[src/rtl/normal_flit_scheduler.sv]
// Normal-flit scheduler: round-robin pick of local/forwarded flits, routing lookup with timeout,
// and hand-off to the flit generator with drop accounting.
package types;
  typedef logic [7:0] node_id_t;

  typedef struct packed {
    node_id_t    dst_id;
    node_id_t    src_id;
    logic [7:0]  vc_type;
  } hdr_t;

  typedef struct packed {
    hdr_t        hdr;
    logic [31:0] payload;
  } flit_t;
endpackage

module normal_flit_scheduler #(
  parameter int unsigned LOOKUP_TIMEOUT = 16,
  parameter int unsigned CNT_W          = 16
) (
  input  logic                 nocclk,
  input  logic                 rst_n,
  input  types::flit_t         local_flit,
  input  logic                 local_valid,
  output logic                 local_ready,
  input  types::flit_t         fwd_flit,
  input  logic                 fwd_valid,
  output logic                 fwd_ready,
  input  types::node_id_t      this_node_id,
  output logic                 lookup_req,
  output types::node_id_t      lookup_dst,
  input  logic                 lookup_done,
  input  logic                 lookup_hit,
  input  types::node_id_t      lookup_next,
  output types::flit_t         gen_flit,
  output logic                 gen_flit_valid,
  output types::node_id_t      gen_next_destination,
  output logic                 gen_next_destination_valid,
  output logic                 gen_is_destination_self,
  input  logic                 gen_flit_out_valid,
  input  logic                 tx_ready,
  output logic                 busy,
  output logic [CNT_W-1:0]     drop_cnt
);

  typedef enum logic [1:0] {StIdle, StLookup, StSend} state_e;

  state_e          state_q, state_d;
  logic            prio_q;
  logic [7:0]      tmo_q;
  types::flit_t    flit_q;
  types::node_id_t next_hop_q;
  logic            nh_valid_q;
  logic            self_q;
  logic [CNT_W-1:0] drop_cnt_q;

  logic            grant_local, grant_fwd, accept;
  types::flit_t    sel_flit;
  logic            sel_is_self, lookup_expired, drop;

  // prio_q = 1 means the forward source is preferred when both are valid.
  always_comb begin
    grant_local    = local_valid & (~fwd_valid | ~prio_q);
    grant_fwd      = fwd_valid & (~local_valid | prio_q);
    sel_flit       = grant_fwd ? fwd_flit : local_flit;
    sel_is_self    = (sel_flit.hdr.dst_id == this_node_id);
    accept         = (state_q == StIdle) & (grant_local | grant_fwd);
    lookup_expired = (tmo_q >= 8'(LOOKUP_TIMEOUT - 1));
    drop           = (state_q == StSend) & ~gen_flit_out_valid;
  end

  always_ff @(posedge nocclk or negedge rst_n) begin
    if (!rst_n) state_q <= StIdle;
    else        state_q <= state_d;
  end

  always_comb begin
    state_d = state_q;
    unique case (state_q)
      StIdle:   if (accept) state_d = sel_is_self ? StSend : StLookup;
      StLookup: if (lookup_done || lookup_expired) state_d = StSend;
      StSend:   if (!gen_flit_out_valid || tx_ready) state_d = StIdle;
      default:  state_d = StIdle;
    endcase
  end

  // Ready is gated by rst_n so it stays low while reset is held and valids are up.
  always_comb begin
    local_ready    = rst_n & (state_q == StIdle) & grant_local;
    fwd_ready      = rst_n & (state_q == StIdle) & grant_fwd;
    lookup_req     = (state_q == StLookup);
    gen_flit_valid = (state_q == StSend);
    busy           = (state_q != StIdle);
  end

  always_ff @(posedge nocclk or negedge rst_n) begin
    if (!rst_n) begin
      prio_q     <= 1'b0;
      tmo_q      <= 8'd0;
      flit_q     <= '0;
      next_hop_q <= '0;
      nh_valid_q <= 1'b0;
      self_q     <= 1'b0;
      drop_cnt_q <= '0;
    end else begin
      if (accept) begin
        prio_q     <= grant_local;
        flit_q     <= sel_flit;
        self_q     <= sel_is_self;
        nh_valid_q <= 1'b0;
        tmo_q      <= 8'd0;
      end else if (state_q == StLookup) begin
        tmo_q <= tmo_q + 8'd1;
        if (lookup_done) begin
          nh_valid_q <= lookup_hit;
          if (lookup_hit) next_hop_q <= lookup_next;
        end
      end
      if (drop && (drop_cnt_q != '1)) drop_cnt_q <= drop_cnt_q + CNT_W'(1);
    end
  end

  assign lookup_dst                 = flit_q.hdr.dst_id;
  assign gen_flit                   = flit_q;
  assign gen_next_destination       = next_hop_q;
  assign gen_next_destination_valid = nh_valid_q;
  assign gen_is_destination_self    = self_q;
  assign drop_cnt                   = drop_cnt_q;

endmodule

[config.mk]
export PLATFORM = asap7
export DESIGN_NAME = normal_flit_scheduler
export DESIGN_NICKNAME = d
export VERILOG_FILES = /design/src/rtl/normal_flit_scheduler.sv
export SDC_FILE = /design/constraint.sdc
export NUM_CORES = 1
export LEC_CHECK = 0
export BUFFER_PORTS_ARGS = -buffer_cell BUFx2_ASAP7_75t_R
export CAP_MARGIN = 0
export CORE_UTILIZATION = 41
export CORNER = WC
export CTS_BUF_LIST = BUFx4_ASAP7_75t_R BUFx8_ASAP7_75t_R BUFx16f_ASAP7_75t_R
export DETAILED_ROUTE_END_ITERATION = 7
export PLACE_DENSITY = 0.66
export SLEW_MARGIN = 20
export SYNTH_ARGS = -nofsm -noshare
export SYNTH_HDL_FRONTEND = slang
export SYNTH_SLANG_ARGS = --single-unit
export TNS_END_PERCENT = 50
[constraint.sdc]
# times in ps, capacitances in fF
create_clock -name nocclk -period 500 [get_ports nocclk]
set_input_delay 100 -clock nocclk [delete_from_list [all_inputs] [get_ports nocclk]]
set_output_delay 100 -clock nocclk [all_outputs]
set_load 1 [all_outputs]
Yosys cells after proc, flatten, opt, wreduce, memory -nomap -nowiden:

Cells that the tools add are included.
W data, S select, Z words.

* muxes and demuxes: 11
* add/subtract/negate cells: 2
* reductions and logical operators: 11
* $lt $le $gt $ge: 1
* eq/ne operators: 7
* bitwise operators: 15

Operators by type and width (count)
* $mux W56: 1
* $add A16 B1 Y16 const B: 1
* $mux W8: 2
* $ne A16 B16 Y1 const B: 1
* $add A8 B1 Y8 const B: 1
* $eq A8 B8 Y1: 1
* $ge A8 B4 Y1 const B: 1
* $mux W2: 4
* $and A1 B1 Y1: 7
* $pmux W2 S3: 1
* $reduce_bool A2 Y1: 3
* $not A1 Y1: 5
* $ne A2 B1 Y1 const B: 2
* $reduce_and A4 Y1: 1
* $mux W1: 3
* $or A1 B1 Y1: 3
* $reduce_and A3 Y1: 1
* $eq A2 B1 Y1 const B: 1
* $eq A2 B2 Y1 const B: 1
* $logic_not A2 Y1: 1
* $logic_or A1 B1 Y1: 2
* $ne A2 B2 Y1 const B: 1
* $reduce_and A2 Y1: 1
* $logic_and A1 B1 Y1: 1
* $logic_not A1 Y1: 1

* input port bits: 136
* output and inout port bits: 95
* flip-flop bits (word level): 93
* word-level logic and storage cells: 58

Logic depth before layout (Yosys ltp):

Gate-level depths: netlist of run 1.

* word-level depth: 8
* depth in mapped cells: 8
* gate-level depth less buffers: 6

Least setup slack after synthesis of run 1:

Ideal clock, no wire load.

* kind: flip-flop to flip-flop
* from: reg prio_q
* to: reg state_q[1]
* setup slack: 36.4 ps
* library setup time: 36.6 ps
* stages on the path, launching flop included: 8
* arrival: 427.0 ps
* period minus slack after synthesis: 463.6 ps
* path buffers: 1
* data required time: 463.4 ps
* path through: DFFASRHQNx1 -> AND2x2 -> BUFx4f -> OA211x2 -> OR4x1 -> OR4x1 -> OR3x1 -> NAND2x2

* cells in the longest elaborated chain, start to end: 7
* elaborated cells between the ends (all ways): 14
* those cells by class: 2 x eq/ne; 4 x mux; 7 x bitwise; 1 x reduce/logical

Ends and longest elaborated chain
* from (decl): RTL line 50 `logic prio_q;`
* from (signal assigned): RTL line 108 `prio_q <= grant_local;`
* $or A1 B1 Y1 / $not A1 Y1 (equally long branches): RTL line 65, 64
* $and A1 B1 Y1 / $or A1 B1 Y1 (equally long branches): RTL line 65, 64
* $mux W56 / $and A1 B1 Y1 (equally long branches): RTL line 66, 64
* $eq A8 B8 Y1 / $or A1 B1 Y1 (equally long branches): RTL line 67, 68
* $mux W2 / $and A1 B1 Y1 (equally long branches): RTL line 81, 68
* $mux W2 / $ne A2 B2 Y1 (equally long branches)
* $pmux W2 S3 / $reduce_and A3 Y1 (equally long branches)
* to (signal assigned): RTL line 74 `if (!rst_n) state_q <= StIdle;`
* to (signal assigned): RTL line 75 `else state_q <= state_d;`
* to (decl): RTL line 49 `state_e state_q, state_d;`

Several ways; a longest one is shown, not always the timed one. The select of a mux whose other input is x is not followed.
A chain may end at the register's enable or synchronous reset.

Worst setup path after layout of run 1:

Ends and elaborated chain as after synthesis.

==> results by group, run 1 <==
Run
  • Max cap viols: 0

STA
  • Total Neg Setup Slack: 0 ps
  • Max_slew headroom: 0.388
  • Actual slew at the worst max-slew pin: around 200 ps
  • Period utilisation layout: 0.979
  • Max Fclk: around 2000 MHz
  • Final-report hold violation count: 0
  • Crit path time final: 490 ps
  • Max-slew violations: 0
  • Final WS setup: 10.4 ps
  • Worst Skew: roughly 7.7 ps
  • Finish-stage setup viols: 0
  • Unrepaired setup endpoints after global routing: false

Place
  • PortBufs: 230
  • Place WS: 6.32 ps
  • Routability Congestion: about 0.57
  • DP Wirelength: 1510 µm

Power
  • NetSw: ~0.33 mW
  • Sequential fraction of design power: 0.374
  • Clock power share: 0.105
  • Comb pwr share: 0.521
  • Leakage: 992 nW
  • Maximum vdd drop: 2180 µV
  • P_int: 0.559 mW
  • PD cells: about 8600 nW/µm²
  • Sw Share: 0.370

Logic synthesis
  • Mapped Area: 78.5 µm²
  • Mean Syn Cell Area: 0.130 µm²
  • Sequential area share after synthesis: 0.449
  • YS warnings: 1
  • Post-synth top area share: 0.449
  • Flops & latches, synth: 93
  • Yosys cell types: 34
  • Synth area leader: DFFASRHQNx1
  • Synth top area cells: DFFASRHQNx1 (45%), OA21x2 (8.2%), AO21x1 (7.0%)
  • Mapped Cells: 604

Global routing
  • Vias in the first global route: around 6200
  • First-pass GRT wire length: 2960 µm
  • GR Util All Layers: 0.0920
  • Global route overflow: 0
  • Largest net degree at the start of global routing: 75

Clocking
  • CTS Hold Bufs: 0
  • Clock Tree Root: BUFx4
  • Clk pin slew, worst setup/hold paths: 46 ps
  • Clock Latency Late Sink: 97 ps
  • Cts bufs inserted: 9
  • H-tree Lvls: 3
  • CTS Sinks: 93
  • Clk buf depth: 2
  • CTS tree: built

Layout
  • Area Growth Syn to Fin: 32.0%
  • ANT cells: 0
  • Fill cell count: between 1000 and 1500
  • Final #Nets: 1065
  • Share of cells above drive strength 1: 0.428

Worst setup path
  • R2R depth: 7
  • CP bufs+invs: 1
  • Critical path's most frequent cell: OR4x1
  • Slowest-stage cell, CP: DFFASRHQNx1
  • Slowest stage delay, CP: 119 ps
  • Worst Setup Start Kind: flop
  • CP arrival: 565 ps
  • Cell family with the largest share of critical-path delay: simple AND/OR/NAND/NOR gates
  • Req. time, crit path: approximately 580 ps
  • Endpoint class of the critical path: flop
  • Critical-path cell list: BUFx3, AND2x4, OA211x2, OR4x1, OR4x1, OR3x1, NAND2x2
  • CP Max Fanout: 11
  • Setup CP Type: flop to flop
  • Worst path depth: 7

Die
  • Die area: 251 µm²
  • I/O pins: approximately 230
  • Die width: 15.8 µm
  • Core area: 186 µm²
  • FP Rows: 50
  • Die Y: 15.8 µm
  • Starting Density: 0.423

Route
  • Vias: 6480
  • DR iter-0 viols: 157
  • DRC viols: 0
  • Via/cell ratio: 6.27
  • Routed length on M2: 677 µm
  • Antenna Nets Post-Route: 0
  • DR pass1 iterations: 3
  • Final wirelength: 1900 µm
  • WL per Instance: 1.84 µm
  • M4 WL: 229 µm
  • M3 routed WL: 813 µm

Outcome
  • Outcome: completed

Worst hold path
  • Hold WC Path Type: input port to async pin
[sequential cells by signal, indices dropped and copies added, names as in the netlist]
| signal | cells |
|---|---|
| lookup_dst | 8 |
| gen_is_destination_self | 1 |
| state_q | 2 |
| gen_flit | 48 |
| tmo_q | 8 |
| gen_next_destination | 8 |
| prio_q | 1 |
| drop_cnt | 16 |
| gen_next_destination_valid | 1 |
[synth_stat cells]
cell type / n
OR3x1: 13
OA222x2: 2
OA21x2: 63
OR4x1: 7
OA211x2: 15
OA22x2: 1
OR5x2: 2
XNOR2x1: 1
DFFASRHQNx1: 93
OR2x2: 7
BUFx3: 2
BUFx6f: 2
AND4x1: 6
TIEHIx1: 1
AO22x1: 2
AOI22x1: 1
OR4x2: 1
BUFx4f: 1
INVx1: 107
AO32x1: 1
OAI21x1: 15
AND3x1: 55
XNOR2x2: 7
AOI21x1: 8
NOR2x1: 12
AND2x2: 13
BUFx2: 38
XOR2x2: 3
OR5x1: 1
NAND2x1: 57
NAND2x2: 1
AO21x1: 63
OA31x2: 1
INVx2: 2
[cell type report]
| class | instances | area, µm² | share of cell area |
|---|---|---|---|
| sequential | 93 | 35.3 | 0.340 |
| inverter | 109 | 4.80 | 0.0463 |
| multi-input combinational | 358 | 35.3 | 0.340 |
| tie | 93 | 4.07 | 0.0392 |
| clock inverter | 7 | 0.612 | 0.00591 |
| timing repair buffer | 265 | 19.9 | 0.192 |
| tap | 100 | 2.92 | 0.0281 |
| clock buffer | 9 | 0.919 | 0.00886 |
[power by group through the flow]
stage / Clock [mW] / Combinational (mW) / Sequential, mW
final: 0.0933 / 0.464 / 0.332
after CTS: 0.0949 / 0.468 / 0.333
after global routing: 0.101 / 0.491 / 0.338
after detailed placement: 0 / 0.464 / 0.337
after floorplan: 0 / 0.323 / 0.334
after global placement: 0 / 0.462 / 0.336
[layout by cell type, fill, tap and decap left out, types with 13 or more instances in the layout]
| master | count |
|---|---|
| DFFASRHQNx1 | 93 |
| OA211x2 | 15 |
| OAI21x1 | 15 |
| NAND2x1 | 56 |
| TIEHIx1 | 93 |
| OA21x2 | 63 |
| INVx1 | 107 |
| AO21x1 | 63 |
| AND3x1 | 55 |
| BUFx2 | 255 |
| OR3x1 | 13 |
[final timing paths]
path / startpoint / endpoint / slack [ps]
min in group nocclk: lookup_next[6] / gen_next_destination[6] / 28
max in group asynchronous: rst_n / gen_next_destination[2] / 342
setup reg to reg: prio_q / state_q[1] / 10
hold reg to reg: lookup_dst[2] / lookup_dst[2] / 84
setup / recovery: prio_q / state_q[1] / 10
hold / removal: rst_n / prio_q / 8
[worst register-to-register path, stage delays in order (launching register included)]
cell	delay (ps)
DFFASRHQNx1	119
BUFx3	45
AND2x4	41
OA211x2	53
OR4x1	55
OR4x1	67
OR3x1	64
NAND2x2	24
[repair_timing]
action,in CTS,in global routing
cloned,0,0
gates resized for setup,2,2
pin swaps,1,0
setup endpoints to repair,1,3
setup buffers,2,0
hold endpoints to repair,0,0
[cell families (layout without fill, tap and decap cells)]
logic type | count (synthesis) | count (layout) | synth area share
compound gates | 172 | 172 | 0.224
flops | 93 | 93 | 0.449
xor+xnor | 11 | 11 | 0.0226
buf+inv | 152 | 390 | 0.104
simple gates | 175 | 175 | 0.200
other cells | 1 | 93 | 0.000557
[per-stage QoR]
step / util / hold slack, ps / power (mW) / std cells / cell area, µm²
final: 0.558 / 7.93 / 0.889 / 1034 / 104
after global placement: 0.548 / 83.1 / 0.798 / 1016 / 102
after floorplan: - / 71.8 / 0.658 / 696 / 82.6
after CTS: 0.557 / 6.18 / 0.895 / 1034 / 104
after global routing: 0.558 / 3.80 / 0.929 / 1034 / 104
after detailed placement: 0.548 / 84.3 / 0.801 / 1016 / 102
[layer usage]
metal | share of wire | vias up | GRT usage
M3 | 0.43 | 420 | 0.166
M4 | 0.12 | 144 | 0.0490
M2 | 0.36 | 3393 | 0.191
M6 | 0 | 0 | 0
M1 | - | 2523 | -
M5 | 0.094 | 0 | 0.0519
M7 | 0 | - | 0
No activity file was read; power rests on OpenSTA's default activity.
==> inputs of run 2 (changes only) <==
Settings changed: ABC_AREA set to 1, MAX_ROUTING_LAYER set to M5, PLACE_DENSITY 0.66 to 0.65.
==> run 2 against run 1 <==
  * Wire length up 3.2%
  * Clock power increased by 10%
  * Critical path depth decreased by 2
  * Area after synthesis rose by 5.3%
  * Flip-flop and latch count unchanged
  * Via count up 1.5%
  * Critical endpoint is now local_ready
==> results by group, run 2 <==
Global routing
  • Largest net degree at the start of global routing: 79 (+5.3%)
  • GR Util All Layers: 0.119 (+0.0266)
  • Global route overflow: 0 (unchanged)
  • First-pass GRT wire length: 3080 µm (+4.1%)
  • Vias in the first global route: 6233 (unchanged)

Worst hold path
  • Hold path start: lookup_next[3]
  • Hold Path Sink: gen_next_destination[3]
  • Hold WC Path Type: input port to flop
  • Hold Crit Depth: 2

Layout
  • Final #Nets: 1073 (+0.75%)
  • Most frequent cells in the layout: BUFx2 (239), INVx1 (120), AO21x1 (120)
  • Most common cell after layout, fill and taps aside: BUFx2
  • Share of cells above drive strength 1: 0.383 (-0.0450)
  • Area Growth Syn to Fin: 29.3%
  • Max reg flops: 48 (unchanged)
  • Post-Route Utilization: 0.538 (-0.0193)
  • ANT cells: 0 (unchanged)
  • Layout Cells excl Fill: 1046 (+1.2%)

Logic synthesis
  • Flops & latches, synth: 93 (unchanged)
  • Top FF cell, synth: DFFASRHQNx1
  • Mean Syn Cell Area: 0.132 µm² (+1.3%)
  • Synth cell count leaders: AO21x1 (120), INVx1 (120), DFFASRHQNx1 (93)
  • Post-synth top area share: 0.426 (-0.0228)
  • Sequential area share after synthesis: 0.426 (-0.0228)
  • Synth top area cells: DFFASRHQNx1 (43%), AO21x1 (13%), OA21x2 (7.3%)
  • Yosys cell types: 34 (unchanged)
  • Mapped Cells: 628 (+4.0%)
  • Synth area leader: DFFASRHQNx1
  • YS warnings: 1 (unchanged)
  • Asr flop ratio synth: 1.00 (unchanged)
  • Mapped Area: 82.7 µm² (+5.3%)

Die
  • Starting Density: 0.417 (-0.00596)
  • Die Y: 16.2 µm (+2.3%)
  • Die area: 263 µm² (+4.7%)
  • Die width: 16.2 µm (+2.3%)
  • I/O pins: 231 (unchanged)
  • Core area: 199 µm² (+6.9%)
  • FP Rows: 52 (+4.0%)

Worst setup path
  • CP Max Fanout: 18 (+7)
  • Setup CP Type: flop to primary output
  • Req. time, crit path: 400 ps (-175 ps)
  • Reg2reg setup slack: 40 ps (+30 ps)
  • R2R depth: 8 (+1)
  • Critical-path cell list: BUFx6f, OAI21x1, INVx1, AND3x1, BUFx2
  • Slowest stage delay, CP: 113 ps (-5 ps)
  • CP arrival: 373 ps (-192 ps)
  • Worst reg2reg endpoint: drop_cnt[9]
  • Slowest-stage cell, CP: DFFASRHQNx1
  • Worst Setup Start Kind: flop
  • Endpoint class of the critical path: primary output
  • Reg-to-reg critical path startpoint: drop_cnt[0]

Place
  • Routability Congestion: 0.592 (+4.4%)
  • DP Wirelength: 1540 µm (+2.0%)
  • Place WS: 26.2 ps (+19.9 ps)
  • PortBufs: 230 (unchanged)
  • Placed cell count: 1027 (+1.1%)

Outcome
  • Outcome: completed

Route
  • DR iter-0 viols: 152 (-3.2%)
  • DRC viols: 0 (unchanged)
  • Final wirelength: 1960 µm (+3.2%)
  • DR pass1 iterations: 2 (-1)
  • WL per Instance: 1.87 µm (+2.0%)
  • Via/cell ratio: 6.29 (+0.33%)
  • Vias: 6577 (+1.5%)
  • Antenna Nets Post-Route: 0 (unchanged)

STA
  • Final-report hold violation count: 0 (unchanged)
  • Unrepaired setup endpoints after global routing: false
  • Worst Skew: 7.32 ps (-0.426 ps)
  • Max_slew headroom: 0.381 (-0.00702)
  • Max-slew violations: 0 (unchanged)
  • Crit path time final: 473 ps (-16.5 ps)
  • Max Fclk: 2110 MHz (+3.5%)
  • Total Neg Setup Slack: 0 ps (unchanged)
  • Actual slew at the worst max-slew pin: 198 ps (+2.25 ps)
  • Final WS setup: 26.9 ps (+16.5 ps)
  • Finish-stage setup viols: 0 (unchanged)
  • Period utilisation layout: 0.946 (-0.0330)

Clocking
  • Clock Latency Late Sink: 96 ps (about the same)
  • Clk pin slew, worst setup/hold paths: 43 ps (-2 ps)
  • CTS Sinks: 93 (unchanged)
  • Post-CTS Repair Setup Buffers: 0 (-2)
  • Clock Tree Root: BUFx4
  • Clk buf depth: 2 (unchanged)
  • H-tree Lvls: 3 (unchanged)
  • Cts bufs inserted: 9 (unchanged)
  • CTS tree: built

Run
  • Max cap viols: 0 (unchanged)

Power
  • Maximum vdd drop: 2350 µV (+7.5%)
  • Leakage: 1020 nW (+2.9%)
  • Power, Total: 0.867 mW (-2.5%)
  • PD cells: 8110 nW/µm² (-5.5%)
run 2: repair_timing:
item | 4_1_cts | 5_1_grt
gates resized for setup | 1 | 3
endpoints found under the setup margin | 1 | 1
hold endpoints to repair | 0 | 7
hold buffers | 0 | 1
run 2: where the power goes:
part	switching [mW]	leakage [nW]	internal, mW	total, mW
sequential	0.0325	220	0.267	0.299
clock	0.0576	29.6	0.0458	0.103
combinational	0.226	771	0.237	0.464
total	0.316	1020	0.549	0.867
run 2: metrics by stage:
stage               instance area, µm²  hold WS (ps)
floorplan                         86.8          71.8
global placement                   104          92.7
detailed placement                 104          92.8
CTS                                106          2.30
global route                       107          19.4
finish                             107          27.0
run 2: final cells by class:
cell class,count,area [µm²]
tie cells,93,4.07
repair buffers,251,19.2
inverters,132,6.12
clock inverters,3,0.219
fillers,1150,91.7
well taps,104,3.03
clock buffers,13,1.55
flip-flops and latches,93,35.3
multi-input cells,357,37.6
run 2: how the worst max path moves through the flow:
stage	start	end	slack, ps
final	prio_q	local_ready	27
after global routing	prio_q	local_ready	8
after CTS	prio_q	local_ready	6
after detailed placement	local_valid	lookup_dst[5]	26
after global placement	local_valid	lookup_dst[5]	31
after floorplan	local_valid	fwd_ready	50
run 2: per-layer routing:
| metal | global-route usage | part of all wire | wire (µm) | vias to the layer above |
|---|---|---|---|---|
| M4 | 0.0257 | 0.085 | 166 | 142 |
| M7 | - | 0 | 0 | - |
| M3 | 0.169 | 0.45 | 882 | 415 |
| M6 | - | 0 | 0 | 0 |
| M1 | - | - | - | 2542 |
| M5 | 0.0479 | 0.072 | 142 | 0 |
| M2 | 0.208 | 0.39 | 769 | 3478 |
run 2: kinds of logic (layout without fill, tap and decap cells):
kind of cell / Yosys count / in the layout / share of synthesized area
AND/OR/NAND/NOR: 86 / 86 / 0.107
buffers and inverters: 177 / 399 / 0.119
other: 1 / 93 / 0.000529
AO/OA/AOI/OAI: 261 / 261 / 0.327
flip-flops: 93 / 93 / 0.426
XOR/XNOR: 10 / 10 / 0.0194
run 2: worst max-delay path: cells and delay by family, from the launching register on:
| family | cells | cell delay, ps |
|---|---|---|
| AO/OA/AOI/OAI | 1 | 18 |
| flip-flops | 1 | 113 |
| AND/OR/NAND/NOR | 1 | 39 |
| buffers and inverters | 3 | 107 |
==> inputs of run 3 (changes only) <==
Settings changed: PLACE_DENSITY 0.65 to 0.68.
==> run 3 against run 2 <==
  * Sequential share of layout area shrank 0.15 points
  * Flip-flop and latch count is the same
  * Via count shrank 0.23%
  * Clock power shrank 4%
  * Design area grew 0.45%
  * Sequential power is essentially flat
  * Register-to-register slack lost 8 ps
  * Total power is essentially flat
  * Cell count grew 0.29%
==> results by group, run 3 (synthesis gave the netlist of run 2 again) <==
Worst setup path
  • Worst Setup Start Kind: flop
  • Worst reg2reg endpoint: state_q[0]
  • Crit path launch: prio_q
  • Reg-to-reg critical path startpoint: prio_q
  • CP Max Fanout: 18 (unchanged)
  • Setup CP Type: flop to primary output
  • R2R depth: 11 (+3)
  • Reg2reg setup slack: 32 ps (-8 ps)
  • Endpoint class of the critical path: primary output
  • CP arrival: 389 ps (+16 ps)
  • Req. time, crit path: 400 ps (about the same)

Die
  • Die width: 16.2 µm (unchanged)
  • FP Rows: 52 (unchanged)
  • Starting Density: 0.417 (unchanged)
  • Die area: 263 µm² (unchanged)
  • Die Y: 16.2 µm (unchanged)
  • Core area: 199 µm² (unchanged)
  • I/O pins: 231 (unchanged)

Layout
  • Most common cell after layout, fill and taps aside: BUFx2
  • Most frequent cells in the layout: BUFx2 (237), INVx1 (120), AO21x1 (120)
  • Post-Route Utilization: 0.541 (+0.00242)
  • Non-Filler Cell Area, Final: 107 µm² (+0.45%)
  • Final #Nets: 1076 (+0.28%)
  • Area Growth Syn to Fin: 29.8%
  • Layout Cells excl Fill: 1049 (+0.29%)
  • Share of cells above drive strength 1: 0.385 (+0.00196)
  • Max reg flops: 48 (unchanged)
  • ANT cells: 0 (unchanged)

Outcome
  • Outcome: completed

Clocking
  • Clk buf depth: 2 (unchanged)
  • Clk pin slew, worst setup/hold paths: 44 ps (about the same)
  • CTS tree: built
  • Clock Latency Late Sink: 96 ps (about the same)
  • CTS Sinks: 93 (unchanged)
  • CTS Hold Bufs: 0 (unchanged)
  • H-tree Lvls: 3 (unchanged)
  • Cts bufs inserted: 9 (unchanged)
  • Clock Tree Root: BUFx4

STA
  • Max_slew headroom: 0.164 (-0.216)
  • Max-slew violations: 0 (unchanged)
  • Crit path time final: 489 ps (+15.6 ps)
  • Period utilisation layout: 0.977 (+0.0311)
  • Max Fclk: 2050 MHz (-3.2%)
  • Actual slew at the worst max-slew pin: 267 ps (+69.3 ps)
  • Worst Skew: 7.92 ps (+0.598 ps)
  • Final-report hold violation count: 0 (unchanged)
  • Total Neg Setup Slack: 0 ps (unchanged)
  • Hold WS: 9.23 ps (-17.8 ps)
  • Final WS setup: 11.3 ps (-15.6 ps)
  • Unrepaired setup endpoints after global routing: true
  • Finish-stage setup viols: 0 (unchanged)

Global routing
  • GR Util All Layers: 0.119 (+0.000464)
  • Largest net degree at the start of global routing: 61 (-23%)
  • Global route overflow: 0 (unchanged)
  • Vias in the first global route: 6333 (+1.6%)
  • First-pass GRT wire length: 3130 µm (+1.6%)

Route
  • Vias: 6562 (-0.23%)
  • Antenna Nets Post-Route: 0 (unchanged)
  • DRC viols: 0 (unchanged)
  • Via/cell ratio: 6.26 (-0.51%)
  • Final wirelength: 1970 µm (+0.56%)
  • WL per Instance: 1.88 µm (+0.27%)
  • DR iter-0 viols: 152 (unchanged)
  • DR pass1 iterations: 4 (+2)

Place
  • Place WS: 31.7 ps (+5.50 ps)
  • Placed instance area: 104 µm² (-0.15%)
  • PortBufs: 230 (unchanged)
  • DP Wirelength: 1530 µm (-0.49%)
  • Routability Congestion: 0.612 (+3.2%)
  • Placed cell count: 1025 (-0.19%)

Power
  • PD cells: 8070 nW/µm² (-0.38%)
  • Maximum vdd drop: 3180 µV (+36%)
  • Power, Total: 0.868 mW (about the same)
  • Leakage: 1030 nW (+1.2%)

Worst hold path
  • Hold WC Path Type: input port to async pin

Run
  • Max cap viols: 0 (unchanged)
run 3: cell count changes in the layout (fill, tap and decap cells not counted), sizes merged:
cell / delta
BUF: +1
INV: +2
run 3: layer usage:
layer	GRT usage	routed length (µm)	vias to the layer above
M1	-	-	2548
M4	0.0253	172	162
M6	-	0	0
M7	-	0	-
M3	0.175	903	415
M5	0.0482	153	0
M2	0.203	742	3437
run 3: how the worst max path moves through the flow:
stage / end / slack, ps / cells after the start
5_1_grt: local_ready / -4 / 5
3_3_place_gp: state_q[0] / 37 / 11
2_1_floorplan: fwd_ready / 50 / 6
6_report: local_ready / 11 / 5
4_1_cts: local_ready / 0.3 / 5
3_5_place_dp: state_q[0] / 32 / 11
run 3: critical path: stages (launching register included):
cell,delay [ps]
DFFASRHQNx1,112
BUFx5,68
OAI21x1,20
INVx1,22
AND3x1,39
BUFx2,31
run 3: cell type report:
class                      count  area, µm²
timing repair buffer         254       19.7
tie                           93       4.07
clock buffer                  11       1.27
sequential                    93       35.3
fill                        1148       91.2
clock inverter                 5      0.408
multi-input combinational    357       37.6
inverter                     132       6.11
tap                          104       3.03
run 3: timing repair:
action                     in CTS  in global routing
setup endpoints to repair       2                  2
gates cloned                    0                  1
gates resized for setup         4                  3
setup buffers                   0                  2
pin swaps                       1                  1
run 3: power by group:
| group | leakage [nW] | internal (mW) | total [mW] | switching (mW) |
|---|---|---|---|---|
| clock | 27.8 | 0.0397 | 0.0985 | 0.0588 |
| sequential | 220 | 0.267 | 0.299 | 0.0325 |
| combinational | 786 | 0.240 | 0.470 | 0.229 |
| total | 1030 | 0.546 | 0.868 | 0.320 |
